[config.mk]
export PLATFORM = asap7
export DESIGN_NAME = blink_clk_gen_flat
export DESIGN_NICKNAME = d
export VERILOG_FILES = /design/src/rtl/blink_clk_gen_if.sv /design/src/rtl/blink_clk_gen.sv /design/src/flat_wrapper.sv
export SDC_FILE = /design/constraint.sdc
export NUM_CORES = 1
export LEC_CHECK = 0
export BUFFER_PORTS_ARGS = -buffer_cell BUFx4_ASAP7_75t_R
export CORE_MARGIN = 1.5
export CORE_UTILIZATION = 57
export CORNER = BC
export CTS_CLUSTER_SIZE = 12
export DETAILED_ROUTE_END_ITERATION = 8
export PLACE_DENSITY = 0.82
export SLEW_MARGIN = 30
export SYNTH_ARGS = -nofsm -noshare
export SYNTH_HDL_FRONTEND = slang
export SYNTH_SLANG_ARGS = --single-unit
export TNS_END_PERCENT = 1
[constraint.sdc]
# times in ps, capacitances in fF
create_clock -name clk_sys_i -period 279 [get_ports clk_sys_i]
set_input_delay 13.95 -clock clk_sys_i [delete_from_list [all_inputs] [get_ports clk_sys_i]]
set_output_delay 13.95 -clock clk_sys_i [all_outputs]
set_load 1 [all_outputs]
[src/rtl/blink_clk_gen_if.sv]
// Memory-mapped slave bus shared by the blink time base and led_ctrl.
// Combinational read data; writes are single-cycle strobes.
// No backpressure: every write strobe is accepted in the cycle it is presented.
interface blink_clk_gen_if #(
    parameter int ADDR_WIDTH = 8,
    parameter int DATA_WIDTH = 16
);
    logic [ADDR_WIDTH-1:0] addr;
    logic [DATA_WIDTH-1:0] wdata;
    logic [DATA_WIDTH-1:0] rdata;
    logic                  we;

    modport master (output addr, output wdata, output we, input rdata);
    modport slave  (input addr, input wdata, input we, output rdata);
endinterface

[src/rtl/blink_clk_gen.sv]
// Blink time base: prescaler + programmable divider yield a 32 Hz tick; a 5-bit phase gives 16/8/1 Hz levels.
// Latency: outputs and tick_o update one clk_sys_i cycle after the tick condition; register reads are combinational.
// No backpressure: bus writes take effect on the next edge; RESTART beats a DIV write, which beats a tick.
module blink_clk_gen #(
    parameter int MM_ADDR_WIDTH       = 8,
    parameter int MM_DATA_WIDTH       = 16,
    parameter int REG_ADDR_BLINK_DIV  = 'h0C,
    parameter int REG_ADDR_BLINK_CTRL = 'h0D,
    parameter int PRE_DIV             = 64,
    parameter int DIV_RST             = 12206
) (
    input  logic             clk_sys_i,
    input  logic             rst_n_i,
    blink_clk_gen_if.slave   mm_s,
    output logic             clk_16hz_o,
    output logic             clk_8hz_o,
    output logic             clk_1hz_o,
    output logic             tick_o
);
    localparam int                       PRE_W    = $clog2(PRE_DIV);
    localparam logic [PRE_W-1:0]         PRE_LAST = PRE_W'(PRE_DIV - 1);
    localparam logic [MM_ADDR_WIDTH-1:0] ADDR_DIV = MM_ADDR_WIDTH'(REG_ADDR_BLINK_DIV);
    localparam logic [MM_ADDR_WIDTH-1:0] ADDR_CTL = MM_ADDR_WIDTH'(REG_ADDR_BLINK_CTRL);

    logic [PRE_W-1:0] pre_cnt_q, pre_cnt_d;
    logic [15:0]      div_cnt_q, div_cnt_d;
    logic [15:0]      div_q, div_d;
    logic             en_q, en_d;
    logic [4:0]       ph_q, ph_d;
    logic             tick_q, tick_d;

    logic div_wr, ctrl_wr, restart, pre_tick, tick_cond;
    logic [MM_DATA_WIDTH-1:0] rdata_c;

    // Next-state: count while enabled, then let DIV writes and RESTART override the count in rising priority.
    always_comb begin
        div_wr    = mm_s.we && (mm_s.addr == ADDR_DIV);
        ctrl_wr   = mm_s.we && (mm_s.addr == ADDR_CTL);
        restart   = ctrl_wr && mm_s.wdata[1];
        pre_tick  = en_q && (pre_cnt_q == PRE_LAST);
        tick_cond = pre_tick && (div_cnt_q == div_q);

        pre_cnt_d = pre_cnt_q;
        div_cnt_d = div_cnt_q;
        div_d     = div_q;
        en_d      = en_q;
        ph_d      = ph_q;
        tick_d    = 1'b0;

        if (en_q) begin
            pre_cnt_d = pre_tick ? '0 : pre_cnt_q + 1'b1;
            if (pre_tick) begin
                div_cnt_d = tick_cond ? 16'd0 : div_cnt_q + 16'd1;
            end
            if (tick_cond) begin
                ph_d   = ph_q + 5'd1;
                tick_d = 1'b1;
            end
        end

        if (ctrl_wr) begin
            en_d = mm_s.wdata[0];
        end

        // A new divisor restarts the period from scratch; a coincident tick is dropped.
        if (div_wr) begin
            div_d     = 16'(mm_s.wdata);
            pre_cnt_d = '0;
            div_cnt_d = 16'd0;
            ph_d      = ph_q;
            tick_d    = 1'b0;
        end

        if (restart) begin
            pre_cnt_d = '0;
            div_cnt_d = 16'd0;
            ph_d      = 5'd0;
            tick_d    = 1'b0;
        end
    end

    // State registers; reset lands on the default divisor with counting enabled.
    always_ff @(posedge clk_sys_i or negedge rst_n_i) begin
        if (!rst_n_i) begin
            pre_cnt_q <= '0;
            div_cnt_q <= 16'd0;
            div_q     <= 16'(DIV_RST);
            en_q      <= 1'b1;
            ph_q      <= 5'd0;
            tick_q    <= 1'b0;
        end else begin
            pre_cnt_q <= pre_cnt_d;
            div_cnt_q <= div_cnt_d;
            div_q     <= div_d;
            en_q      <= en_d;
            ph_q      <= ph_d;
            tick_q    <= tick_d;
        end
    end

    // Read mux; forced to zero while reset is held so led_ctrl sees a quiet bus.
    always_comb begin
        rdata_c = '0;
        if (rst_n_i) begin
            if (mm_s.addr == ADDR_DIV) begin
                rdata_c = MM_DATA_WIDTH'(div_q);
            end else if (mm_s.addr == ADDR_CTL) begin
                rdata_c = MM_DATA_WIDTH'({ph_q, 9'b0, 1'b0, en_q});
            end
        end
    end

    assign mm_s.rdata = rdata_c;
    assign clk_16hz_o = ph_q[0];
    assign clk_8hz_o  = ph_q[1];
    assign clk_1hz_o  = ph_q[4];
    assign tick_o     = tick_q;
endmodule

[src/flat_wrapper.sv]
// flat-port wrapper written by rule: the top's interface ports become plain ports
module blink_clk_gen_flat 
#(
    parameter int MM_ADDR_WIDTH       = 8,
    parameter int MM_DATA_WIDTH       = 16,
    parameter int REG_ADDR_BLINK_DIV  = 'h0C,
    parameter int REG_ADDR_BLINK_CTRL = 'h0D,
    parameter int PRE_DIV             = 64,
    parameter int DIV_RST             = 12206
)
  (clk_sys_i, rst_n_i, clk_16hz_o, clk_8hz_o, clk_1hz_o, tick_o, mm_s_addr, mm_s_wdata, mm_s_we, mm_s_rdata);
  blink_clk_gen_if #(.ADDR_WIDTH(8), .DATA_WIDTH(16)) mm_s_i ();
  input  logic clk_sys_i;
  input  logic rst_n_i;
  output logic clk_16hz_o;
  output logic clk_8hz_o;
  output logic clk_1hz_o;
  output logic tick_o;
  input wire logic [$bits(mm_s_i.addr)-1:0] mm_s_addr;
  input wire logic [$bits(mm_s_i.wdata)-1:0] mm_s_wdata;
  input wire logic [$bits(mm_s_i.we)-1:0] mm_s_we;
  output wire logic [$bits(mm_s_i.rdata)-1:0] mm_s_rdata;
  assign mm_s_i.addr = mm_s_addr;
  assign mm_s_i.wdata = mm_s_wdata;
  assign mm_s_i.we = mm_s_we;
  assign mm_s_rdata = mm_s_i.rdata;
  blink_clk_gen #(.MM_ADDR_WIDTH(MM_ADDR_WIDTH), .MM_DATA_WIDTH(MM_DATA_WIDTH), .REG_ADDR_BLINK_DIV(REG_ADDR_BLINK_DIV), .REG_ADDR_BLINK_CTRL(REG_ADDR_BLINK_CTRL), .PRE_DIV(PRE_DIV), .DIV_RST(DIV_RST)) u_core (.clk_sys_i(clk_sys_i), .rst_n_i(rst_n_i), .mm_s(mm_s_i), .clk_16hz_o(clk_16hz_o), .clk_8hz_o(clk_8hz_o), .clk_1hz_o(clk_1hz_o), .tick_o(tick_o));
endmodule
==> impl_metrics.tcl, run 1 <==
set metrics [dict create \
    status "complete, no violations" \
    grt_pass1_vias 2408 \
    insertion_delay_ps 40 \
    power_frac_clock_pct 21.1 \
    area_growth_pct 27.04 \
    numClockSinks 45 \
    yosys.area.top_type "DFFASRHQNx1" \
    postRouteAntennaNets 0 \
    max_slew_margin_pct 65.93 \
    cts_tree "done" \
    fmax_mhz 3928 \
    power_leakage_nw 25.97 \
    gr-total-overflow 0 \
    synth_top_cells_by_area "DFFASRHQNx1 47%, XNOR2x2 7.0%, NAND2x1 6.7%" \
    synth_cell_types 29 \
    cp.required_ps 307 \
    seqPwrFrac_pct 48.2 \
    cellPowerDensity_nw_per_um2 11120 \
    grt_setup_unrepaired "false" \
    clk_pin_slew_ps 28 \
    critPathTopFamily "simple AND/OR/NAND/NOR gates" \
    place_congestion 0.5071 \
    p_int_w 0.0003527 \
    worst-path-stages 6 \
    setup_slack_ps 24.41 \
    pre_cts_slack_ps 28.47 \
    syn_inst 236 \
    crit_chain "OR5x1 -> OR2x6 -> OR5x1 -> OR4x2 -> XOR2x2 -> AND2x4" \
    start_util_pct 58.60 \
    fin_setup_tns_ps 0 \
    htree_levels 2 \
    synth_ff_type "DFFASRHQNx1" \
    worst_setup_path_end_kind "flop" \
    synth.most_common_cell "DFFASRHQNx1" \
    fin_worst_skew_ps 4.166 \
    p_sw_share_pct 31.91 \
    drc 0 \
    switching_power_w 0.0001653 \
    dieArea_um2 121.4 \
    dr.pass1.iters 3 \
    antenna_cells 0 \
    hp-class "in2reg" \
    root_buffer "BUFx2" \
    fin_crit_ps 254.6 \
    grt_pass1_wl_um 1102 \
    layout.nets 375 \
    core_um2 62.58 \
    num-fill-cells 307 \
    drive_gt1_share_pct 40.11 \
    path_max_fanout 6 \
    port_buffers 46 \
    synth-seq-cells 45 \
    dp_hpwl_um 528.6 \
    max_cap_viol_count 0 \
    cp_slowest_stage_delay_ps 54 \
    maxSlewViolCount 0 \
    power_frac_comb_pct 30.7 \
    slowest_stage "DFFASRHQNx1" \
    crit_buf_inv 0 \
    synthArstFlopShare_pct 100.0 \
    crit_type "reg2reg" \
    whs_path_depth 3 \
    rows 29 \
    vias_per_cell 6.300 \
    synth_warnings 1 \
    setup_viol 0 \
    ir_worst_vdd_mv 2.805 \
    clockBufferDepth 2 \
    cp_common_cell "OR5x1" \
    grt_use_total_pct 6.926 \
    hold_viol 0 \
    ys_seq_area_share_pct 46.52 \
    arrival_ps 282 \
    pin_count 47 \
    die_w_um 11.02 \
    r2r_cells 6 \
    die_y_um 11.02 \
    worstMarginPinSlew_ps 109.0 \
    ys_top_cells_by_count "45 x DFFASRHQNx1, 28 x NAND2x1, 19 x OA21x2, 17 x AND3x1, 16 x XNOR2x2" \
    drt_iter0_markers 56 \
    syn_area_um2 36.67 \
    start_kind "flop" \
    routedWlPerCell_um 1.654 \
    cts-buffers-inserted 5 \
    yosys.area.top_type_share_pct 46.52 \
    vias 2564 \
    wl_um 673 \
    grt_max_degree 46 \
    synth.avg_cell_area_um2 0.1554 \
    period_share_pct 91.25 \
]
-- repair_timing --
item	4_1_cts	5_1_grt
hold endpoints to repair	17	1
setup buffers	0	0
resized for setup	0	0
hold buffers	16	1
-- per-layer routing --
metal,routed length [µm],up-vias,global-route usage (%)
M1,-,992,-
M2,250,1405,14.99
M3,325,140,13.77
M4,63,27,2.221
M5,35,0,2.901
M6,0,0,0
M7,0,-,0
-- worst register-to-register path, delay by kind of cell (launching register included) --
| kind | cells | stage delay (ps) |
|---|---|---|
| XOR/XNOR | 1 | 27 |
| flip-flops | 1 | 54 |
| AND/OR/NAND/NOR | 5 | 162 |
-- placed cells by master, fill, tap and decap left out, types with 2 or more instances in the layout --
cell type / synthesis / routed
OA21x2: 19 / 19
XNOR2x2: 16 / 16
OR3x1: 13 / 13
OR4x1: 5 / 5
OAI21x1: 8 / 8
AND3x2: 3 / 3
TIEHIx1: 1 / 45
NOR2x1: 14 / 14
OA211x2: 2 / 2
AO221x1: 3 / 3
XOR2x2: 6 / 6
AND3x1: 17 / 17
BUFx4: 0 / 46
AND2x2: 8 / 8
BUFx2: 9 / 25
OR5x1: 5 / 5
OAI22x1: 6 / 6
NAND2x1: 28 / 28
BUFx3: 0 / 10
INVx1: 10 / 10
DFFASRHQNx1: 45 / 45
AO21x1: 2 / 2
AND4x1: 5 / 5
OR2x2: 2 / 2
-- sequential cells by signal (all words and copies together), names as in the netlist --
signal,cells
u_core.div_cnt_q,16
u_core.div_q,16
u_core.en_q,1
u_core.ph_q,5
u_core.pre_cnt_q,6
u_core.tick_o,1
-- cell families (layout without fill, tap and decap cells) --
kind of cell	count (synthesis)	in the layout	synth area share (%)
AOI/OAI and AO/OA	42	42	13.16
xor gates and xnor gates	22	22	9.622
buffers and inverters	22	91	4.175
DFF	45	45	46.52
other	1	45	0.1193
and+or+nand+nor	104	104	26.40
-- power by group through the flow --
| stage | sequential [W] | combinational [W] | clock (W) |
|---|---|---|---|
| CTS | 0.000249 | 0.000158 | 0.000111 |
| global placement | 0.000255 | 0.000151 | 0 |
| detailed placement | 0.000256 | 0.000152 | 0 |
| global route | 0.000252 | 0.000165 | 0.000117 |
| floorplan | 0.000255 | 0.000121 | 0 |
| finish | 0.000250 | 0.000159 | 0.000110 |
-- stage by stage --
step           utilization, %  instance area, µm²  hold slack (ps)  instances  total power (W)
6_report                74.44               46.58            2.493        407        0.0005180
5_1_grt                 74.44               46.58          0.06860        407        0.0005337
4_1_cts                 74.32               46.51            1.435        406        0.0005187
3_5_place_dp            71.53               44.76            35.83        382        0.0004078
3_3_place_gp            71.53               44.76            35.74        382        0.0004055
2_1_floorplan               -               38.59           -11.84        280        0.0003765
-- worst paths after layout --
check / start / to / slack, ps
worst max register to register: u_core.div_cnt_q[3]$_DFFE_PN0P_ / u_core.div_cnt_q[12]$_DFFE_PN0P_ / 24
max in group asynchronous: rst_n_i / u_core.div_q[11]$_DFFE_PN1P_ / 223
worst min register to register: u_core.pre_cnt_q[3]$_DFFE_PN0P_ / u_core.pre_cnt_q[3]$_DFFE_PN0P_ / 50
worst max-delay path: u_core.div_cnt_q[3]$_DFFE_PN0P_ / u_core.div_cnt_q[12]$_DFFE_PN0P_ / 24
worst min-delay path: mm_s_wdata[10] / u_core.div_q[10]$_DFFE_PN1P_ / 2
min in group asynchronous: rst_n_i / u_core.div_q[4]$_DFFE_PN0P_ / 4
-- area by class of cell --
type,instances,area (µm²),share of cell area (%)
multi-input cells,168,18.04,38.72
repair buffers,73,6.809,14.62
flip-flops and latches,45,17.06,36.62
inverters,10,0.4374,0.9390
clock buffers,8,0.5832,1.252
well taps,58,1.691,3.631
tie cells,45,1.968,4.225
No activity file was read; power rests on OpenSTA's default activity.
==> run 2: changes to the inputs <==
--- a/config.mk
+++ b/config.mk
@@ -8,9 +8,8 @@
 export BUFFER_PORTS_ARGS = -buffer_cell BUFx4_ASAP7_75t_R
 export CORE_MARGIN = 1.5
-export CORE_UTILIZATION = 57
+export CORE_UTILIZATION = 40
 export CORNER = BC
 export CTS_CLUSTER_SIZE = 12
 export DETAILED_ROUTE_END_ITERATION = 8
-export PLACE_DENSITY = 0.82
 export SLEW_MARGIN = 30
 export SYNTH_ARGS = -nofsm -noshare
==> constraint.sdc (replaced) <==
# times in ps, capacitances in fF
create_clock -name clk_sys_i -period 279 [get_ports clk_sys_i]
set_input_delay 27.9 -clock clk_sys_i [delete_from_list [all_inputs] [get_ports clk_sys_i]]
set_output_delay 27.9 -clock clk_sys_i [all_outputs]
set_load 1 [all_outputs]
==> run 2 against run 1 <==
Net effect: sequential share of layout area up 0.38 points; via count is 2.2% lower; sequential power hardly changed; total power rose by 7.8%; fmax fell by 0.41%; register-to-register slack about the same; cell count shrank 0.98%; count of clock-buffer cells in the layout fell by 1; largest power group unchanged; clock power grew 43%; critical path type unchanged.
==> impl_metrics.tcl, run 2 (synthesis gave the netlist of run 1 again) <==
set metrics [dict create \
    grt_busiest_layer "M2" \
    r2r_cells 6 \
    start_util_pct 40.60 \
    root_buffer "BUFx2" \
    antenna_cells 0 \
    hold_viol 0 \
    routedWlPerCell_um 1.715 \
    hp-class "in2reg" \
    grtUsagem3_pct 10.88 \
    total_power_w 0.0005586 \
    vias 2508 \
    reg2reg_from "u_core.div_cnt_q[3]$_DFFE_PN0P_" \
    pin_count 47 \
    fmax_mhz 3912 \
    setup_viol 0 \
    start_kind "flop" \
    placed_area_um2 45.11 \
    fin_setup_tns_ps 0 \
    fin_worst_skew_ps 3.873 \
    place_congestion 0.5523 \
    clk_pin_slew_ps 31 \
    fin_util_pct 51.04 \
    crit_type "reg2reg" \
    cp.required_ps 308 \
    worstMarginPinSlew_ps 125.0 \
    dp_hpwl_um 553.1 \
    cellPowerDensity_nw_per_um2 12120 \
    htree_levels 2 \
    final_area_um2 46.10 \
    cts_tree "done" \
    vias_per_cell 6.223 \
    setup_slack_ps 23.36 \
    reg_top3 "u_core.div_cnt_q: 16 flops, u_core.div_q: 16 flops, u_core.pre_cnt_q: 6 flops" \
    layout.nets 359 \
    worst_setup_path_end_kind "flop" \
    switching_power_w 0.0001719 \
    numClockSinks 45 \
    ir_worst_vdd_mv 4.301 \
    hp-start "mm_s_wdata[3]" \
    power_frac_comb_pct 27.1 \
    dieArea_um2 158.1 \
    insertion_delay_ps 41 \
    p_int_w 0.0003867 \
    power_leakage_nw 25.67 \
    cts-buffers-inserted 5 \
    r2r_slack_ps 23 \
    wl_um 691 \
    holdPathEnd "u_core.div_q[3]$_DFFE_PN1P_" \
    drive_gt1_share_pct 37.24 \
    core_um2 90.32 \
    power_frac_clock_pct 28.0 \
    use_m4_pct 2.407 \
    gr-total-overflow 0 \
    rows 35 \
    dr.pass1.iters 2 \
    rr_endpoint "u_core.div_cnt_q[12]$_DFFE_PN0P_" \
    max_slew_margin_pct 60.93 \
    drt_iter0_markers 63 \
    p_sw_share_pct 30.78 \
    die_w_um 12.57 \
    die_y_um 12.57 \
    path_max_fanout 6 \
    cts_setup_buffers 0 \
    grt_pass1_wl_um 1159 \
    grt_use_total_pct 5.504 \
    mostFrequentLayoutCell "BUFx4" \
    drc 0 \
    grt_max_degree 46 \
    grt_pass1_vias 2459 \
    clockBufferDepth 2 \
    maxSlewViolCount 0 \
    arrival_ps 285 \
    postRouteAntennaNets 0 \
    whs_path_depth 2 \
    port_buffers 46 \
    period_share_pct 91.63 \
    layout_common_cells "46 x BUFx4, 45 x DFFASRHQNx1, 45 x TIEHIx1" \
    status "complete, no violations" \
    grt_setup_unrepaired "false" \
    grtUsagem2_pct 12.08 \
    max_cap_viol_count 0 \
    pre_cts_slack_ps 29.19 \
    fin_crit_ps 255.6 \
    seqPwrFrac_pct 44.8 \
    area_growth_pct 25.72 \
]
==> run 2: cell types whose count changed in the layout (fill, tap and decap cells not counted), sizes merged <==
cell,before,now
BUF,81,64
INV,10,11
==> run 2: worst max path at each step <==
stage | startpoint | to | cells past startpoint | slack [ps]
2_1_floorplan | u_core.div_cnt_q[1]$_DFFE_PN0P_ | u_core.div_cnt_q[12]$_DFFE_PN0P_ | 6 | 30
5_1_grt | u_core.div_cnt_q[3]$_DFFE_PN0P_ | u_core.div_cnt_q[12]$_DFFE_PN0P_ | 6 | 18
6_report | u_core.div_cnt_q[3]$_DFFE_PN0P_ | u_core.div_cnt_q[12]$_DFFE_PN0P_ | 6 | 23
3_3_place_gp | u_core.div_cnt_q[3]$_DFFE_PN0P_ | u_core.div_cnt_q[12]$_DFFE_PN0P_ | 6 | 31
3_5_place_dp | u_core.div_cnt_q[3]$_DFFE_PN0P_ | u_core.div_cnt_q[12]$_DFFE_PN0P_ | 6 | 29
4_1_cts | u_core.div_cnt_q[3]$_DFFE_PN0P_ | u_core.div_cnt_q[12]$_DFFE_PN0P_ | 6 | 24
==> run 2: through the flow <==
stage,hold WS [ps],cells
after floorplan,2.108,280
after global placement,49.02,394
after detailed placement,48.95,394
after CTS,2.303,402
after global routing,0.3874,403
final,3.454,403
==> run 2: worst max-delay path, stage by stage (launching register included) <==
cell	delay (ps)
DFFASRHQNx1	55
OR5x1	44
OR2x6	24
OR5x1	42
OR4x2	38
XOR2x2	27
AND2x4	13
==> run 2: repair_timing <==
item	4_1_cts	5_1_grt
hold endpoints to repair	0	1
setup endpoints to repair	0	0
hold buffers	0	1
gates resized for setup	0	0
==> run 2: power groups by stage <==
| stage | combinational, W | sequential [W] | clock [W] |
|---|---|---|---|
| floorplan | 0.000121 | 0.000255 | 0 |
| global placement | 0.000150 | 0.000256 | 0 |
| detailed placement | 0.000151 | 0.000256 | 0 |
| CTS | 0.000151 | 0.000251 | 0.000159 |
| global route | 0.000159 | 0.000253 | 0.000166 |
| finish | 0.000152 | 0.000250 | 0.000157 |
==> run 2: routing by layer <==
metal	vias up	wire [µm]
M2	1411	275
M7	-	0
M4	32	54
M6	0	0
M5	0	25
M1	960	-
M3	105	335
==> run 2: cell type report <==
class                      instances  area [µm²]
clock buffer                       7      0.8311
clock inverter                     1     0.08748
fill                             514       44.22
inverter                          10      0.4374
multi-input combinational        168       18.04
sequential                        45       17.06
tap                               70       2.041
tie                               45       1.968
timing repair buffer              57       5.642
==> run 3: changes to the inputs <==
- CORE_UTILIZATION: 40 -> 35
==> run 3 against run 2 <==
Net effect: combinational power hardly changed; count of clock-buffer cells in the layout is 1 higher; sequential power hardly changed; sequential cell count stayed put; design area is 0.16% higher; fmax hardly changed; total power is 0.51% higher; critical path depth stayed put; cell count is 0.74% higher; via count is 0.80% higher; sequential share of layout area is 0.058 points lower; die area is 11% higher; critical path type unchanged.
==> impl_metrics.tcl, run 3 (synthesis gave the netlist of run 1 again) <==
set metrics [dict create \
    drc 0 \
    grt_max_degree 46 \
    pre_cts_slack_ps 29.34 \
    power_leakage_nw 25.63 \
    hp-class "in2reg" \
    layout_common_cells "46 x BUFx4, 45 x DFFASRHQNx1, 45 x TIEHIx1" \
    rr_endpoint "u_core.div_cnt_q[12]$_DFFE_PN0P_" \
    core_um2 102.0 \
    seq_area_um2 17.06 \
    port_buffers 46 \
    htree_levels 2 \
    cellPowerDensity_nw_per_um2 12160 \
    worstMarginPinSlew_ps 110.8 \
    postRouteAntennaNets 0 \
    cp_slowest_stage_delay_ps 55 \
    reg_top3 "u_core.div_cnt_q: 16 flops, u_core.div_q: 16 flops, u_core.pre_cnt_q: 6 flops" \
    root_buffer "BUFx2" \
    num-fill-cells 527 \
    setup_slack_ps 23.35 \
    critPathLaunch "u_core.div_cnt_q[3]$_DFFE_PN0P_" \
    antenna_cells 0 \
    status "complete, no violations" \
    cts-buffers-inserted 5 \
    dr.pass1.iters 3 \
    grt_use_total_pct 4.916 \
    place_congestion 0.5463 \
    worst_setup_path_end_kind "flop" \
    clk_pin_slew_ps 31 \
    grt_pass1_wl_um 1145 \
    routedWlPerCell_um 1.751 \
    fmax_mhz 3912 \
    die_w_um 13.24 \
    reg2reg_from "u_core.div_cnt_q[3]$_DFFE_PN0P_" \
    fin_worst_skew_ps 4.378 \
    crit_chain "OR5x1 -> OR2x6 -> OR5x1 -> OR4x2 -> XOR2x2 -> AND2x4" \
    multi_input_area_um2 18.04 \
    fin_crit_ps 255.6 \
    gr-total-overflow 0 \
    drt_iter0_markers 73 \
    arrival_ps 284 \
    start_kind "flop" \
    max_slew_margin_pct 65.37 \
    numClockSinks 45 \
    pin_count 47 \
    grt_pass1_vias 2355 \
    cp_common_cell "OR5x1" \
    max_cap_viol_count 0 \
    insertion_delay_ps 41 \
    critPathTopFamily "simple AND/OR/NAND/NOR gates" \
    period_share_pct 91.63 \
    slowest_stage "DFFASRHQNx1" \
    hold_viol 0 \
    clockBufferDepth 2 \
    dieArea_um2 175.2 \
    mostFrequentLayoutCell "BUFx4" \
    cts_setup_buffers 0 \
    layout.nets 358 \
    wl_um 711 \
    worst-path-stages 6 \
    path_max_fanout 6 \
    fin_setup_tns_ps 0 \
    maxSlewViolCount 0 \
    vias_per_cell 6.227 \
    rows 37 \
    fin_util_pct 45.29 \
    grt_setup_unrepaired "false" \
    r2r_cells 6 \
    area_growth_pct 25.92 \
    die_y_um 13.24 \
    cts_hold_buffers 0 \
    dp_hpwl_um 561.4 \
    endpoint "u_core.div_cnt_q[12]$_DFFE_PN0P_" \
    start_util_pct 35.96 \
    cts_tree "done" \
    drive_gt1_share_pct 37.05 \
    cp.required_ps 307 \
    ir_worst_vdd_mv 3.465 \
    crit_type "reg2reg" \
    r2r_slack_ps 23 \
    crit_buf_inv 0 \
    post_cts_resized 0 \
    vias 2528 \
    setup_viol 0 \
    final_area_um2 46.17 \
    placed_area_um2 45.23 \
]
## run 3: cell types whose count changed in the layout (fill, tap and decap cells not counted)
cell    previous run  this run
BUFx8              0         2
BUFx2              6         5
BUFx12             2         1
INVx4              1         0
## run 3: worst min path at each step
stage,depth (start not counted),to,slack (ps),startpoint
after floorplan,0,u_core.div_q[10]$_DFFE_PN1P_,2,rst_n_i
after global placement,2,u_core.pre_cnt_q[3]$_DFFE_PN0P_,49,u_core.pre_cnt_q[3]$_DFFE_PN0P_
after detailed placement,2,u_core.pre_cnt_q[3]$_DFFE_PN0P_,49,u_core.pre_cnt_q[3]$_DFFE_PN0P_
after CTS,2,u_core.div_q[8]$_DFFE_PN1P_,3,mm_s_wdata[8]
after global routing,2,u_core.div_q[11]$_DFFE_PN1P_,0.3,mm_s_wdata[11]
final,2,u_core.div_q[11]$_DFFE_PN1P_,4,mm_s_wdata[11]
## run 3: power breakdown
group	leakage, nW	switching [W]	internal (W)
logic	19.8	0.0000610	0.0000901
registers	5.13	0.0000298	0.000221
clock network	0.750	0.0000789	0.0000809
## run 3: area by class of cell
class / instances / area share (%)
Multi-Input combinational cell: 168 / 39.06
Tie cell: 45 / 4.263
Timing Repair Buffer: 56 / 12.06
Inverter: 10 / 0.9473
Clock buffer: 8 / 2.052
Tap cell: 74 / 4.673
Sequential cell: 45 / 36.94
## run 3: through the flow
| stage | std cells | power, W | hold WS (ps) |
|---|---|---|---|
| after floorplan | 280 | 0.0003765 | 2.108 |
| after global placement | 398 | 0.0004055 | 48.79 |
| after detailed placement | 398 | 0.0004079 | 48.51 |
| after CTS | 406 | 0.0005641 | 2.618 |
| after global routing | 406 | 0.0005789 | 0.2643 |
| final | 406 | 0.0005615 | 3.810 |
## run 3: metal layers
layer | wire [µm] | share of wire [%] | GRT usage (%)
M6 | 0 | 0 | 0
M2 | 280 | 39 | 10.89
M4 | 62 | 8.7 | 2.407
M5 | 29 | 4.1 | 1.535
M7 | 0 | 0 | 0
M3 | 338 | 48 | 9.313
